[src/rtl/led_pattern_gen_multi.sv]
// Test-pattern source for a HUB75-style panel: one dual-half row per
// valid/ready transfer, with mode/colour and scroll updated per frame.
//
// Ports:
//   clk_in, reset_in    clock, synchronous active-high reset
//   enable_in           run request (IDLE and frame boundaries)
//   mode_in, color_in   pattern select and colour, latched at frame start
//   row_out             {top_r,top_g,top_b,bot_r,bot_g,bot_b}
//   row_valid_out       row_out/row_address_out valid
//   row_ready_in        downstream accept
//   row_address_out     address of presented row
//   frame_done_out      pulse after last row of a frame is accepted
module led_pattern_gen_multi #(
  parameter int NUM_COLS     = 64,
  parameter int NUM_ROW_ADDR = 16,
  parameter int BAR_WIDTH    = 8,
  parameter int SCROLL_DIV   = 4,
  localparam int ADDR_W      = $clog2(NUM_ROW_ADDR)
) (
  input  logic                  clk_in,
  input  logic                  reset_in,
  input  logic                  enable_in,
  input  logic [3:0]            mode_in,
  input  logic [2:0]            color_in,
  output logic [6*NUM_COLS-1:0] row_out,
  output logic                  row_valid_out,
  input  logic                  row_ready_in,
  output logic [ADDR_W-1:0]     row_address_out,
  output logic                  frame_done_out
);

  localparam int SW = (NUM_COLS > 1) ? $clog2(NUM_COLS) : 1;
  localparam int DW = (SCROLL_DIV > 1) ? $clog2(SCROLL_DIV) : 1;
  localparam int N  = NUM_COLS;

  typedef enum logic [1:0] {IDLE, GEN, VALID} state_t;

  state_t            state, state_nxt;
  logic [ADDR_W-1:0] addr, addr_nxt;
  logic [6*N-1:0]    row_q, row_nxt, row_gen;
  logic              valid, valid_nxt;
  logic              done, done_nxt;
  logic [3:0]        mode_q, mode_nxt;
  logic [2:0]        color_q, color_nxt;
  logic [SW-1:0]     pos, pos_nxt;
  logic [DW-1:0]     div, div_nxt;
  logic              latch;
  logic [2:0]        t, b;

  function automatic logic [2:0] pix(
    input logic [3:0]    m,
    input logic [2:0]    k,
    input int            c,
    input int            y,
    input logic [SW-1:0] p
  );
    logic [2:0] code;
    code = 3'b000;
    if (!m[3]) begin
      code = m[2:0];
    end else begin
      unique case (m[2:0])
        3'd0:    code = (((c ^ y) & 1) == 0) ? k : 3'b000;
        3'd1:    code = 3'((c / BAR_WIDTH) % 8);
        3'd2:    code = 3'(y % 8);
        3'd3:    code = (c == int'(p)) ? k : 3'b000;
        default: code = 3'b000;
      endcase
    end
    return code;
  endfunction

  // Pixel code bit 0/1/2 drives the red/green/blue plane of each half.
  always_comb begin
    row_gen = '0;
    t = 3'b000;
    b = 3'b000;
    for (int c = 0; c < N; c++) begin
      t = pix(mode_q, color_q, c, int'(addr), pos);
      b = pix(mode_q, color_q, c, int'(addr) + NUM_ROW_ADDR, pos);
      row_gen[5*N+c] = t[0];
      row_gen[4*N+c] = t[1];
      row_gen[3*N+c] = t[2];
      row_gen[2*N+c] = b[0];
      row_gen[N+c]   = b[1];
      row_gen[c]     = b[2];
    end
  end

  always_comb begin
    state_nxt = state;
    addr_nxt  = addr;
    row_nxt   = row_q;
    valid_nxt = valid;
    done_nxt  = 1'b0;
    mode_nxt  = mode_q;
    color_nxt = color_q;
    pos_nxt   = pos;
    div_nxt   = div;
    latch     = 1'b0;
    unique case (state)
      IDLE: begin
        if (enable_in) begin
          latch     = 1'b1;
          addr_nxt  = '0;
          state_nxt = GEN;
        end
      end
      GEN: begin
        row_nxt   = row_gen;
        valid_nxt = 1'b1;
        state_nxt = VALID;
      end
      VALID: begin
        if (row_ready_in) begin
          valid_nxt = 1'b0;
          if (addr != ADDR_W'(NUM_ROW_ADDR - 1)) begin
            addr_nxt  = addr + ADDR_W'(1);
            state_nxt = GEN;
          end else begin
            done_nxt = 1'b1;
            addr_nxt = '0;
            if (div == DW'(SCROLL_DIV - 1)) begin
              div_nxt = '0;
              pos_nxt = (pos == SW'(NUM_COLS - 1)) ? '0 : pos + SW'(1);
            end else begin
              div_nxt = div + DW'(1);
            end
            if (enable_in) begin
              latch     = 1'b1;
              state_nxt = GEN;
            end else begin
              state_nxt = IDLE;
            end
          end
        end
      end
      default: state_nxt = IDLE;
    endcase
    // A new pattern restarts the scroll from column 0.
    if (latch) begin
      mode_nxt  = mode_in;
      color_nxt = color_in;
      if (mode_in != mode_q) begin
        pos_nxt = '0;
        div_nxt = '0;
      end
    end
  end

  always_ff @(posedge clk_in) begin
    if (reset_in) begin
      state   <= IDLE;
      addr    <= '0;
      row_q   <= '0;
      valid   <= 1'b0;
      done    <= 1'b0;
      mode_q  <= '0;
      color_q <= '0;
      pos     <= '0;
      div     <= '0;
    end else begin
      state   <= state_nxt;
      addr    <= addr_nxt;
      row_q   <= row_nxt;
      valid   <= valid_nxt;
      done    <= done_nxt;
      mode_q  <= mode_nxt;
      color_q <= color_nxt;
      pos     <= pos_nxt;
      div     <= div_nxt;
    end
  end

  assign row_out         = row_q;
  assign row_valid_out   = valid;
  assign row_address_out = addr;
  assign frame_done_out  = done;

endmodule

[config.mk]
export PLATFORM = asap7
export DESIGN_NAME = led_pattern_gen_multi
export DESIGN_NICKNAME = d
export VERILOG_FILES = /design/src/rtl/led_pattern_gen_multi.sv
export SDC_FILE = /design/constraint.sdc
export NUM_CORES = 1
export LEC_CHECK = 0
export BUFFER_PORTS_ARGS = -buffer_cell BUFx2_ASAP7_75t_R
export CAP_MARGIN = 30
export CORE_MARGIN = 2
export CORE_UTILIZATION = 53
export CORNER = WC
export CTS_CLUSTER_DIAMETER = 50
export CTS_CLUSTER_SIZE = 14
export DETAILED_ROUTE_END_ITERATION = 16
export PLACE_DENSITY = 0.82
export SYNTH_ARGS = -nofsm -noshare
export SYNTH_HDL_FRONTEND = slang
export SYNTH_SLANG_ARGS = --single-unit
[constraint.sdc]
# times in ps, capacitances in fF
create_clock -name clk_in -period 530 [get_ports clk_in]
set_clock_uncertainty 20 [all_clocks]
set_input_delay 53 -clock clk_in [delete_from_list [all_inputs] [get_ports clk_in]]
set_output_delay 53 -clock clk_in [all_outputs]
set_load 2 [all_outputs]
== Word-level counts from Yosys, hierarchy flattened ==
Cells that the tools add are included.

* Output and inout bits: 390
* Input port bits: 11
* Word-level logic and storage cells: 619
* Bits in registers: 407

* Add/sub/neg operators: 4
* Bitwise logic cells: 58
* Equality and inequality tests: 74
* Reductions and logical operators: 67
* Mux-type cells: 407

{| class="wikitable"
|+ Operators by type and width
! operator !! count
|-
| zero test 32 bit || 58
|-
| case mux 3 bit (4 select lines) || 112
|-
| 2-to-1 mux 3 bit || 250
|-
| equality test 6 bit (first input constant) || 32
|-
| case mux 3 bit (3 select lines) || 16
|-
| equality test 5 x 6 -> 1 bit (first input constant) || 16
|-
| NOT 1 bit || 58
|-
| equality test 4 x 6 -> 1 bit (first input constant) || 8
|-
| 2-to-1 mux 6 bit || 7
|-
| equality test 3 x 6 -> 1 bit (first input constant) || 4
|-
| 2-to-1 mux 2 bit || 8
|-
| equality test 2 x 6 -> 1 bit (first input constant) || 2
|-
| 2-to-1 mux 4 bit || 3
|-
| case mux 4 bit (2 select lines) || 1
|-
| 2-to-1 mux 1 bit || 7
|-
| adder 6 x 1 -> 6 bit (second input constant) || 1
|-
| equality test 1 x 6 -> 1 bit (first input constant) || 1
|-
| equality test 3 x 2 -> 1 bit (second input constant) || 2
|-
| equality test 6 bit (second input constant) || 1
|-
| zero test 6 bit || 1
|-
| case mux 2 bit (3 select lines) || 1
|-
| adder 4 x 1 -> 4 bit (second input constant) || 1
|-
| equality test 2 bit (second input constant) || 2
|-
| inequality test 2 bit (second input constant) || 2
|-
| 13 further kinds || 16
|}

== Depth between registers and ports, before layout ==
Gate-level depths: netlist (run 1).

* Depth after elaboration: 8
* Depth in mapped cells: 8

== Worst setup path before layout (run 1) ==
No wires, ideal clock.

* Path type: reg2reg
* Start point: register mode_q[2]
* End point: register row_q[339], in the netlist row_out[339]
* Data arrival time: 352.3 ps
* Setup slack: 127.9 ps
* Period minus slack after synthesis: 402.1 ps
* Data required time: 480.2 ps
* Stages on the path, launching flop included: 6
* Cells stage by stage: DFFHQNx1 -> INVx2 -> OR5x1 -> BUFx3 -> OR3x1 -> AOI221x1

* Cells in the longest elaborated chain, start to end: 3
* Elaborated cells on any way between the ends: 6
* Those cells by class: eq/ne: 3; mux: 2; reduce/logical: 1

{| class="wikitable"
|+ RTL lines
! what !! line !! RTL
|-
| start: declaration || 43 || <nowiki>logic [3:0] mode_q, mode_nxt;</nowiki>
|-
| start signal: assignment || 168 || <nowiki>mode_q <= mode_nxt;</nowiki>
|-
| equality test 3 x 2 -> 1 bit, or another cell as far along || 62 || <nowiki>unique case (m[2:0])</nowiki>
|-
| case mux 3 bit (4 select lines) * || 62 ||
|-
| 2-to-1 mux 3 bit * || 59 || <nowiki>if (!m[3]) begin</nowiki>
|-
| end signal: assignment || 165 || <nowiki>row_q <= row_nxt;</nowiki>
|-
| end: declaration || 40 || <nowiki>logic [6*N-1:0] row_q, row_nxt, row_gen;</nowiki>
|}

Every way passes the cells marked *; elsewhere a longest branch is shown, timed or not.
A chain may end at the register's enable or synchronous reset.

== Worst setup path in the final report (run 1) ==
* Start point: register mode_q[0]
* End point: register row_q[364], in the netlist row_out[364]

* Cells in the longest elaborated chain, start to end: 3
* Elaborated cells on any way between the ends: 6
* Those cells by class: eq/ne: 3; mux: 2; reduce/logical: 1

{| class="wikitable"
|+ RTL lines
! what !! line
|-
| equality test 3 x 2 -> 1 bit, or another cell as far along || 62
|-
| case mux 3 bit (4 select lines) || 62
|-
| 2-to-1 mux 3 bit * || 59
|}

Marks and branches as above.

==> impl_metrics.py, run 1 <==
metrics = {
    "timing": {
        "whs_ps": 5.16,
        "rsz0062_at_grt": "false",
        "period_share_pct": 94.3,
        "tightestPinTransition_ps": 252,
        "max_freq_mhz": 2000,
        "slew_viol_final": 0,
        "tns_ps": 0,
        "hold_violations": 0,
        "slew_headroom_pct": 21.4,
        "setup_viol": 0,
        "period_needed_ps": 500,
    },
    "route": {
        "remaining_drc_errors": 0,
        "dr.pass1.iters": 4,
        "wl_um": 4780,
        "route.m3.wl_um": 2190,
        "vias": 12700,
        "wire_per_inst_um": 3.06,
        "vias_per_cell": 8.11,
        "route.m4.wl_um": 608,
        "drt_iter0_drc": 382,
        "ant_nets": 0,
        "wl_m2_um": 1740,
    },
    "synth": {
        "yosys_warnings": 1,
        "synth_nets": 1294,
        "syn_area_um2": 170,
        "syn-instance-count": 1283,
        "synthDistinctLibCells": 32,
        "yosysSeqAreaShare_pct": 36.8,
        "synth_seq_cells": 215,
        "synth.avg_cell_area_um2": 0.133,
    },
    "worst_setup_path": {
        "r2r-start": "mode_q[0]$_SDFFE_PP0P_",
        "critPathLaunchType": "flip-flop",
        "path_class": "flip-flop to flip-flop",
        "critPathCaptureType": "flip-flop",
        "slowest_delay_ps": 146,
        "startpoint": "mode_q[0]$_SDFFE_PP0P_",
        "cp_slowest_cell": "AND4x1",
        "crit_required_ps": 628,
        "crit_fanout": 16,
        "worstPathArrival_ps": 597,
        "worstPathCellList": "NAND2x2 > OR2x2 > AND4x1 > AOI221x1",
    },
    "final_layout": {
        "seqCellArea_um2": 62.7,
        "fill_cells": 1583,
        "final_common_cell": "BUFx2",
        "n_antenna_cell": 0,
        "layout.nets": 1445,
        "mostFrequentLayoutCells": "445 x BUFx2, 215 x DFFHQNx1, 206 x INVx1",
        "multiInputGateArea_um2": 70.8,
        "syn_to_final_growth_pct": 8.60,
        "fin_util_pct": 59.0,
        "drive_gt1_share_pct": 38.5,
    },
    "global_route": {
        "grt_pass1_vias": 11200,
        "grt_max_degree": 52,
        "grtUsageTotal_pct": 11.2,
        "overflow": 0,
        "grt_pass1_wl_um": 6890,
    },
    "clocking": {
        "clkSinkCount": 215,
        "htreeDepth": 1,
        "cts_made_buffers": 19,
        "clk_latency_ps": 133,
        "cts_resized": 0,
        "clk_path_buf_depth": 3,
        "cts.clk_slew.worst_paths_ps": 28,
        "clockRootBuffer": "BUFx4",
        "cts_setup_buffers": 0,
        "cts_tree": "built",
    },
    "status": {
        "status": "completed",
    },
    "die": {
        "core_um2": 314,
        "start_util_pct": 54.3,
        "io_pins": 401,
        "fp.dieH_um": 21.9,
        "rows": 65,
        "die-area_um2": 481,
        "die_w_um": 21.9,
    },
    "hold_path": {
        "hp-class": "primary input to flip-flop",
        "min-delay-start": "enable_in",
    },
    "place": {
        "io_buffers": 400,
        "place_congestion": 0.579,
        "dp_hpwl_um": 3510,
    },
    "pwr": {
        "powerDensity_nw_per_um2": 4730,
        "ir_worst_vdd_v": 0.00173,
        "p_leak_uw": 2.28,
    },
    "flow_run": {
        "maxCapViolCount": 0,
    },
}
==> stage by stage <==
stage	worst slack [ps]	total power, µW	cells	cell area, µm²
floorplan	128	634	1283	170
global placement	55.9	677	1516	180
detailed placement	43.8	680	1516	180
CTS	38.0	877	1560	185
global route	14.4	899	1563	185
finish	30.5	875	1563	185
==> synthesized netlist by cell type <==
cell type	instances	area share [%]
OR4x1	19	1.1
OA22x2	1	0.086
AND3x1	6	0.31
AOI21x1	3	0.21
OAI21x1	3	0.21
AO31x2	1	0.14
AO21x1	6	0.31
OR3x2	1	0.060
BUFx6f	14	1.2
OA31x2	4	0.51
AOI221x1	192	23
OA211x2	11	0.75
NAND2x1	18	0.92
AND2x2	7	0.36
AND4x1	7	0.42
NAND2x2	1	0.086
BUFx3	36	1.8
BUFx2	272	12
XNOR2x2	3	0.28
OR3x1	201	10
BUFx12f	8	1.2
INVx1	206	5.3
DFFHQNx1	215	37
INVx3	1	0.043
INVx2	3	0.10
XOR2x2	5	0.47
BUFx4f	5	0.34
OA21x2	12	0.72
NAND3x1	1	0.094
NOR2x1	4	0.21
OR5x1	4	0.27
OR2x2	13	0.67
==> path summary, 6_finish.rpt <==
kind | endpoint | slack, ps | depth (start not counted)
setup / recovery | row_out[364]$_SDFFE_PP0P_ | 30 | 4
hold / removal | row_address_out[1]$_SDFFE_PP0P_ | 5 | 5
setup reg to reg | row_out[364]$_SDFFE_PP0P_ | 30 | 4
hold reg to reg | row_address_out[3]$_SDFFE_PP0P_ | 66 | 1
==> layout make-up <==
cell class                 instances  share of cell area [%]
clock buffer                      19                    1.68
clock inverter                     1                   0.189
inverter                         210                    5.00
multi-input combinational        523                    38.3
sequential                       215                    33.9
tap                              130                    2.05
timing repair buffer             465                    18.9
==> what timing repair did <==
item                                    CTS  global route
endpoints found under the hold margin    14             3
hold buffers                             24             3
endpoints found under the setup margin    0             0
==> worst max-delay path: cells and delay by family (launching register included) <==
family | cells | cell delay (ps)
flops | 1 | 126
simple gates | 3 | 265
compound gates | 1 | 66
==> cells by family after synthesis <==
logic type,synth area share (%)
xor gates and xnor gates,0.753
DFF,36.8
buffers and inverters,21.7
and+or+nand+nor,14.9
AOI/OAI and AO/OA,25.9
==> registers in the layout (all words and copies together) (netlist names) <==
name / count
mode_q: 4
state: 2
row_address_out: 4
row_valid_out: 1
div: 2
frame_done_out: 1
color_q: 3
row_out: 192
pos: 6
==> power breakdown <==
part | internal (µW) | switching, µW | leakage [µW]
clock network | 89.3 | 118 | 0.0601
registers | 428 | 25.9 | 0.573
logic | 82.4 | 129 | 1.65
==> routing by layer <==
layer	global-route usage (%)	vias to the layer above	part of all wire, %
M3	21.8	1089	46
M4	4.36	273	13
M1	-	4510	-
M2	25.2	6805	36
M6	0	0	0
M7	0	-	0
M5	2.99	0	5.2
No activity file was read; power rests on OpenSTA's default activity.
==> run 2: changes to the inputs <==
--- a/config.mk
+++ b/config.mk
@@ -14,4 +14,5 @@
 export CTS_CLUSTER_SIZE = 14
 export DETAILED_ROUTE_END_ITERATION = 16
+export MAX_ROUTING_LAYER = M5
 export PLACE_DENSITY = 0.82
 export SYNTH_ARGS = -nofsm -noshare
==> constraint.sdc (replaced) <==
# times in ps, capacitances in fF
create_clock -name clk_in -period 530 [get_ports clk_in]
set_clock_uncertainty 20 [all_clocks]
set_input_delay 106 -clock clk_in [delete_from_list [all_inputs] [get_ports clk_in]]
set_output_delay 106 -clock clk_in [all_outputs]
set_load 2 [all_outputs]
==> impl_metrics.py, run 2 (synthesis results as in run 1) <==
metrics = {
    "worst_setup_path": {
        "r2r_slack_ps": 26,
        "worstPathArrival_ps": 602,
        "critPathLaunchType": "flip-flop",
        "r2r_end": "row_out[345]$_SDFFE_PP0P_",
        "crit_required_ps": 628,
        "rr_worst_depth": 4,
        "path_class": "flip-flop to flip-flop",
        "critPathCaptureType": "flip-flop",
        "r2r-start": "mode_q[0]$_SDFFE_PP0P_",
        "crit_fanout": 16,
    },
    "global_route": {
        "busiest_layer": "M2",
        "grt_use_m2_pct": 26.1,
        "grtUsagem4_pct": 4.37,
        "overflow": 0,
        "grt_pass1_vias": 11100,
        "grt_max_degree": 65,
        "m3_usage_pct": 20.7,
        "grtUsageTotal_pct": 14.6,
        "grt_pass1_wl_um": 6910,
    },
    "route": {
        "wire_per_inst_um": 3.11,
        "ant_nets": 0,
        "dr.pass1.iters": 4,
        "wl_m2_um": 1780,
        "remaining_drc_errors": 0,
        "route.m4.wl_um": 603,
        "drt_iter0_drc": 493,
        "route.m3.wl_um": 2120,
        "vias": 12500,
        "vias_per_cell": 8.11,
        "wl_um": 4780,
    },
    "die": {
        "die_w_um": 21.9,
        "fp.dieH_um": 21.9,
        "core_um2": 314,
        "die-area_um2": 481,
        "io_pins": 401,
        "start_util_pct": 54.3,
        "rows": 65,
    },
    "final_layout": {
        "final_common_cell": "BUFx2",
        "n_antenna_cell": 0,
        "drive_gt1_share_pct": 37.4,
        "mostFrequentLayoutCells": "420 x BUFx2, 215 x DFFHQNx1, 206 x INVx1",
        "fill_cells": 1557,
        "syn_to_final_growth_pct": 7.39,
        "largest_register_ffs": 192,
        "layout.nets": 1420,
        "fin_cells": 1538,
    },
    "clocking": {
        "clkSinkCount": 215,
        "clockRootBuffer": "BUFx4",
        "cts_tree": "built",
        "cts_made_buffers": 19,
        "clk_latency_ps": 133,
        "cts.clk_slew.worst_paths_ps": 27,
        "clk_path_buf_depth": 3,
        "htreeDepth": 1,
        "cts_resized": 0,
    },
    "timing": {
        "max_freq_mhz": 1990,
        "tightestPinTransition_ps": 275,
        "whs_ps": 7.14,
        "rsz0062_at_grt": "false",
        "slew_headroom_pct": 14.2,
        "setup_viol": 0,
        "period_needed_ps": 504,
        "hold_violations": 0,
        "slew_viol_final": 0,
        "tns_ps": 0,
        "period_share_pct": 95.0,
    },
    "hold_path": {
        "min-delay-start": "mode_in[1]",
        "holdPathStages": 2,
        "hp-class": "primary input to flip-flop",
        "min_to": "mode_q[1]$_SDFFE_PP0P_",
    },
    "flow_run": {
        "maxCapViolCount": 0,
    },
    "pwr": {
        "powerDensity_nw_per_um2": 4770,
        "ir_worst_vdd_v": 0.00163,
        "p_leak_uw": 2.25,
    },
    "status": {
        "status": "completed",
    },
    "place": {
        "dp_hpwl_um": 3480,
        "placed_cells": 1511,
        "io_buffers": 400,
        "place_congestion": 0.648,
    },
}
## run 2: worst max-delay path by stage
stage | end | slack, ps | depth (start not counted) | startpoint
finish | row_out[345]$_SDFFE_PP0P_ | 26 | 4 | mode_q[0]$_SDFFE_PP0P_
global placement | row_out[380]$_SDFFE_PP0P_ | 56 | 4 | mode_q[0]$_SDFFE_PP0P_
CTS | row_out[362]$_SDFFE_PP0P_ | 36 | 4 | mode_q[0]$_SDFFE_PP0P_
detailed placement | row_out[362]$_SDFFE_PP0P_ | 44 | 4 | mode_q[0]$_SDFFE_PP0P_
floorplan | row_out[339]$_SDFFE_PP0P_ | 128 | 5 | mode_q[2]$_SDFFE_PP0P_
global route | row_out[345]$_SDFFE_PP0P_ | 13 | 4 | mode_q[0]$_SDFFE_PP0P_
## run 2: critical path, stage by stage (launching register included)
cell	delay, ps
DFFHQNx1	126
NAND2x2	71
OR3x1	46
AND3x1	147
AOI221x1	72
## run 2: layer usage
metal  vias to the layer above  share of wire [%]
M1                        4460                  -
M2                        6679                 37
M3                        1078                 44
M4                         261                 13
M5                           0                6.1
M6                           0                  0
M7                           -                  0
## run 2: repair_timing
action                    4_1_cts  5_1_grt
setup buffers                   0        0
hold buffers                    2        5
hold endpoints to repair        3        5
## run 2: where the power goes
| group | total, µW | internal [µW] | switching, µW |
|---|---|---|---|
| clock | 208 | 89.3 | 118 |
| combinational | 210 | 80.2 | 128 |
| sequential | 455 | 428 | 26.4 |
| total | 872 | 598 | 272 |
## run 2: layout make-up
cell class	count	area (µm²)	area share, %
flip-flops and latches	215	62.7	34.3
inverters	210	9.26	5.06
clock buffers	19	3.11	1.70
well taps	130	3.79	2.07
multi-input cells	523	70.8	38.7
repair buffers	440	33.0	18.0
clock inverters	1	0.350	0.191
## run 2: metrics by stage
| step | worst slack, ps | power [µW] | area, µm² | util, % |
|---|---|---|---|---|
| 3_5_place_dp | 43.7 | 679 | 179 | 57.1 |
| 4_1_cts | 36.0 | 874 | 183 | 58.2 |
| 3_3_place_gp | 56.5 | 676 | 179 | 57.1 |
| 5_1_grt | 12.5 | 896 | 183 | 58.3 |
| 6_report | 26.3 | 872 | 183 | 58.3 |
| 2_1_floorplan | 128 | 634 | 170 | - |
==> run 3: changes to the inputs <==
- GPL_TIMING_DRIVEN: not set -> 0
- clock period: 530 -> 565 ps (I/O delays scaled with it)
==> impl_metrics.py, run 3 (synthesis results as in run 1) <==
metrics = {
    "final_layout": {
        "n_antenna_cell": 0,
        "layout.nets": 1715,
        "fill_cells": 1597,
        "final_common_cell": "BUFx2",
        "fin_area_um2": 207,
        "drive_gt1_share_pct": 48.0,
        "mostFrequentLayoutCells": "672 x BUFx2, 215 x DFFHQNx1, 206 x INVx1",
        "syn_to_final_growth_pct": 21.4,
        "largest_register_ffs": 192,
    },
    "global_route": {
        "grt_pass1_wl_um": 7360,
        "grt_pass1_vias": 12400,
        "overflow": 0,
        "grtUsageTotal_pct": 15.6,
        "grt_max_degree": 15,
    },
    "route": {
        "dr.pass1.iters": 4,
        "drt_iter0_drc": 286,
        "wire_per_inst_um": 2.74,
        "ant_nets": 0,
        "remaining_drc_errors": 0,
        "route.m3.wl_um": 2380,
        "wl_m2_um": 1750,
        "wl_um": 5030,
        "vias": 13500,
        "vias_per_cell": 7.39,
        "route.m4.wl_um": 671,
    },
    "worst_setup_path": {
        "crit_fanout": 10,
        "rr_worst_depth": 6,
        "critPathCaptureType": "output port",
        "r2r_slack_ps": 106,
        "worstPathArrival_ps": 338,
        "worstPathCellList": "BUFx3 > INVx3 > BUFx2",
        "slowest_delay_ps": 82,
        "critPathLaunchType": "flip-flop",
        "r2r_end": "row_out[275]$_SDFFE_PP0P_",
        "path_class": "flip-flop to output port",
        "cp_slowest_cell": "DFFHQNx1",
        "r2r-start": "mode_q[2]$_SDFFE_PP0P_",
        "crit_required_ps": 432,
    },
    "pwr": {
        "total_power_uw": 864,
        "p_leak_uw": 2.85,
        "p_int_uw": 595,
        "ir_worst_vdd_v": 0.00168,
        "powerDensity_nw_per_um2": 4180,
        "pwr-share-clk_pct": 22.5,
        "seqPwrFrac_pct": 49.3,
        "swShare_pct": 30.8,
        "pwr-share-comb_pct": 28.2,
        "power.switching_uw": 266,
    },
    "clocking": {
        "cts_setup_buffers": 0,
        "htreeDepth": 1,
        "clkSinkCount": 215,
        "clk_path_buf_depth": 3,
        "cts_made_buffers": 19,
        "hold_buffers": 0,
        "clk_latency_ps": 133,
        "cts_tree": "built",
        "clockRootBuffer": "BUFx4",
        "cts_resized": 0,
        "cts.clk_slew.worst_paths_ps": 29,
    },
    "timing": {
        "setup_viol": 0,
        "max_freq_mhz": 2120,
        "period_share_pct": 83.4,
        "slew_headroom_pct": 64.7,
        "hold_violations": 0,
        "slew_viol_final": 0,
        "period_needed_ps": 471,
        "tightestPinTransition_ps": 113,
        "rsz0062_at_grt": "false",
        "tns_ps": 0,
    },
    "die": {
        "start_util_pct": 54.3,
        "core_um2": 314,
        "fp.dieH_um": 21.9,
        "die_w_um": 21.9,
        "die-area_um2": 481,
        "rows": 65,
        "io_pins": 401,
    },
    "place": {
        "io_buffers": 400,
        "dpl_cell_area_um2": 203,
        "dp_hpwl_um": 4000,
        "place_congestion": 0.619,
    },
    "hold_path": {
        "min-delay-start": "enable_in",
        "holdPathStages": 3,
        "min_to": "state[0]$_SDFFE_PP0P_",
        "hp-class": "primary input to flip-flop",
    },
    "flow_run": {
        "maxCapViolCount": 0,
    },
    "status": {
        "status": "completed",
    },
}
## run 3: changes by cell type in the layout (fill, tap and decap cells not counted), moves of 4 or more
cell     delta
BUFx4f      +5
BUFx5       -4
BUFx3      +29
BUFx6f      +5
BUFx12f     +8
BUFx2     +252
## run 3: how the worst max path moves through the flow
stage                                          startpoint                   endpoint
after floorplan                    mode_q[2]$_SDFFE_PP0P_  row_out[339]$_SDFFE_PP0P_
after global placement             mode_q[2]$_SDFFE_PP0P_  row_out[250]$_SDFFE_PP0P_
after detailed placement           mode_q[2]$_SDFFE_PP0P_  row_out[250]$_SDFFE_PP0P_
after CTS                 row_address_out[0]$_SDFFE_PP0P_         row_address_out[0]
after global routing      row_address_out[0]$_SDFFE_PP0P_         row_address_out[0]
final                     row_address_out[0]$_SDFFE_PP0P_         row_address_out[0]
## run 3: worst max-delay path, delay by kind of cell (launching register included)
| kind | cells | cell delay (ps) |
|---|---|---|
| buffers and inverters | 3 | 119 |
| DFF | 1 | 82 |
## run 3: final cells by class
class / instances / area [µm²] / share of cell area [%]
inverters: 210 / 9.26 / 4.48
flip-flops and latches: 215 / 62.7 / 30.3
well taps: 130 / 3.79 / 1.83
clock inverters: 1 / 0.350 / 0.169
plain buffers: 335 / 27.7 / 13.4
repair buffers: 400 / 29.2 / 14.1
multi-input cells: 523 / 70.8 / 34.2
clock buffers: 19 / 3.11 / 1.50
## run 3: metrics by stage
| stage | cells | setup WS (ps) | hold slack, ps | utilization, % |
|---|---|---|---|---|
| floorplan | 1283 | 163 | 61.1 | - |
| global placement | 1813 | 123 | 64.8 | 64.8 |
| detailed placement | 1813 | 119 | 66.7 | 64.8 |
| CTS | 1833 | 91.5 | 20.1 | 65.9 |
| global route | 1833 | 78.6 | 17.1 | 65.9 |
| finish | 1833 | 93.8 | 22.5 | 65.9 |
## run 3: power by group through the flow
| stage | registers [µW] | logic, µW | clock network, µW |
|---|---|---|---|
| 3_3_place_gp | 438 | 243 | 0 |
| 4_1_cts | 426 | 246 | 194 |
| 6_report | 426 | 243 | 195 |
| 3_5_place_dp | 438 | 246 | 0 |
| 5_1_grt | 427 | 256 | 205 |
| 2_1_floorplan | 432 | 162 | 0 |
## run 3: metal layers
metal	GRT usage (%)	part of all wire (%)	vias to the layer above
M7	-	0	-
M6	-	0	0
M5	2.86	4.6	0
M4	4.87	13	264
M3	24.5	47	1081
M2	25.9	35	7151
M1	-	-	5050
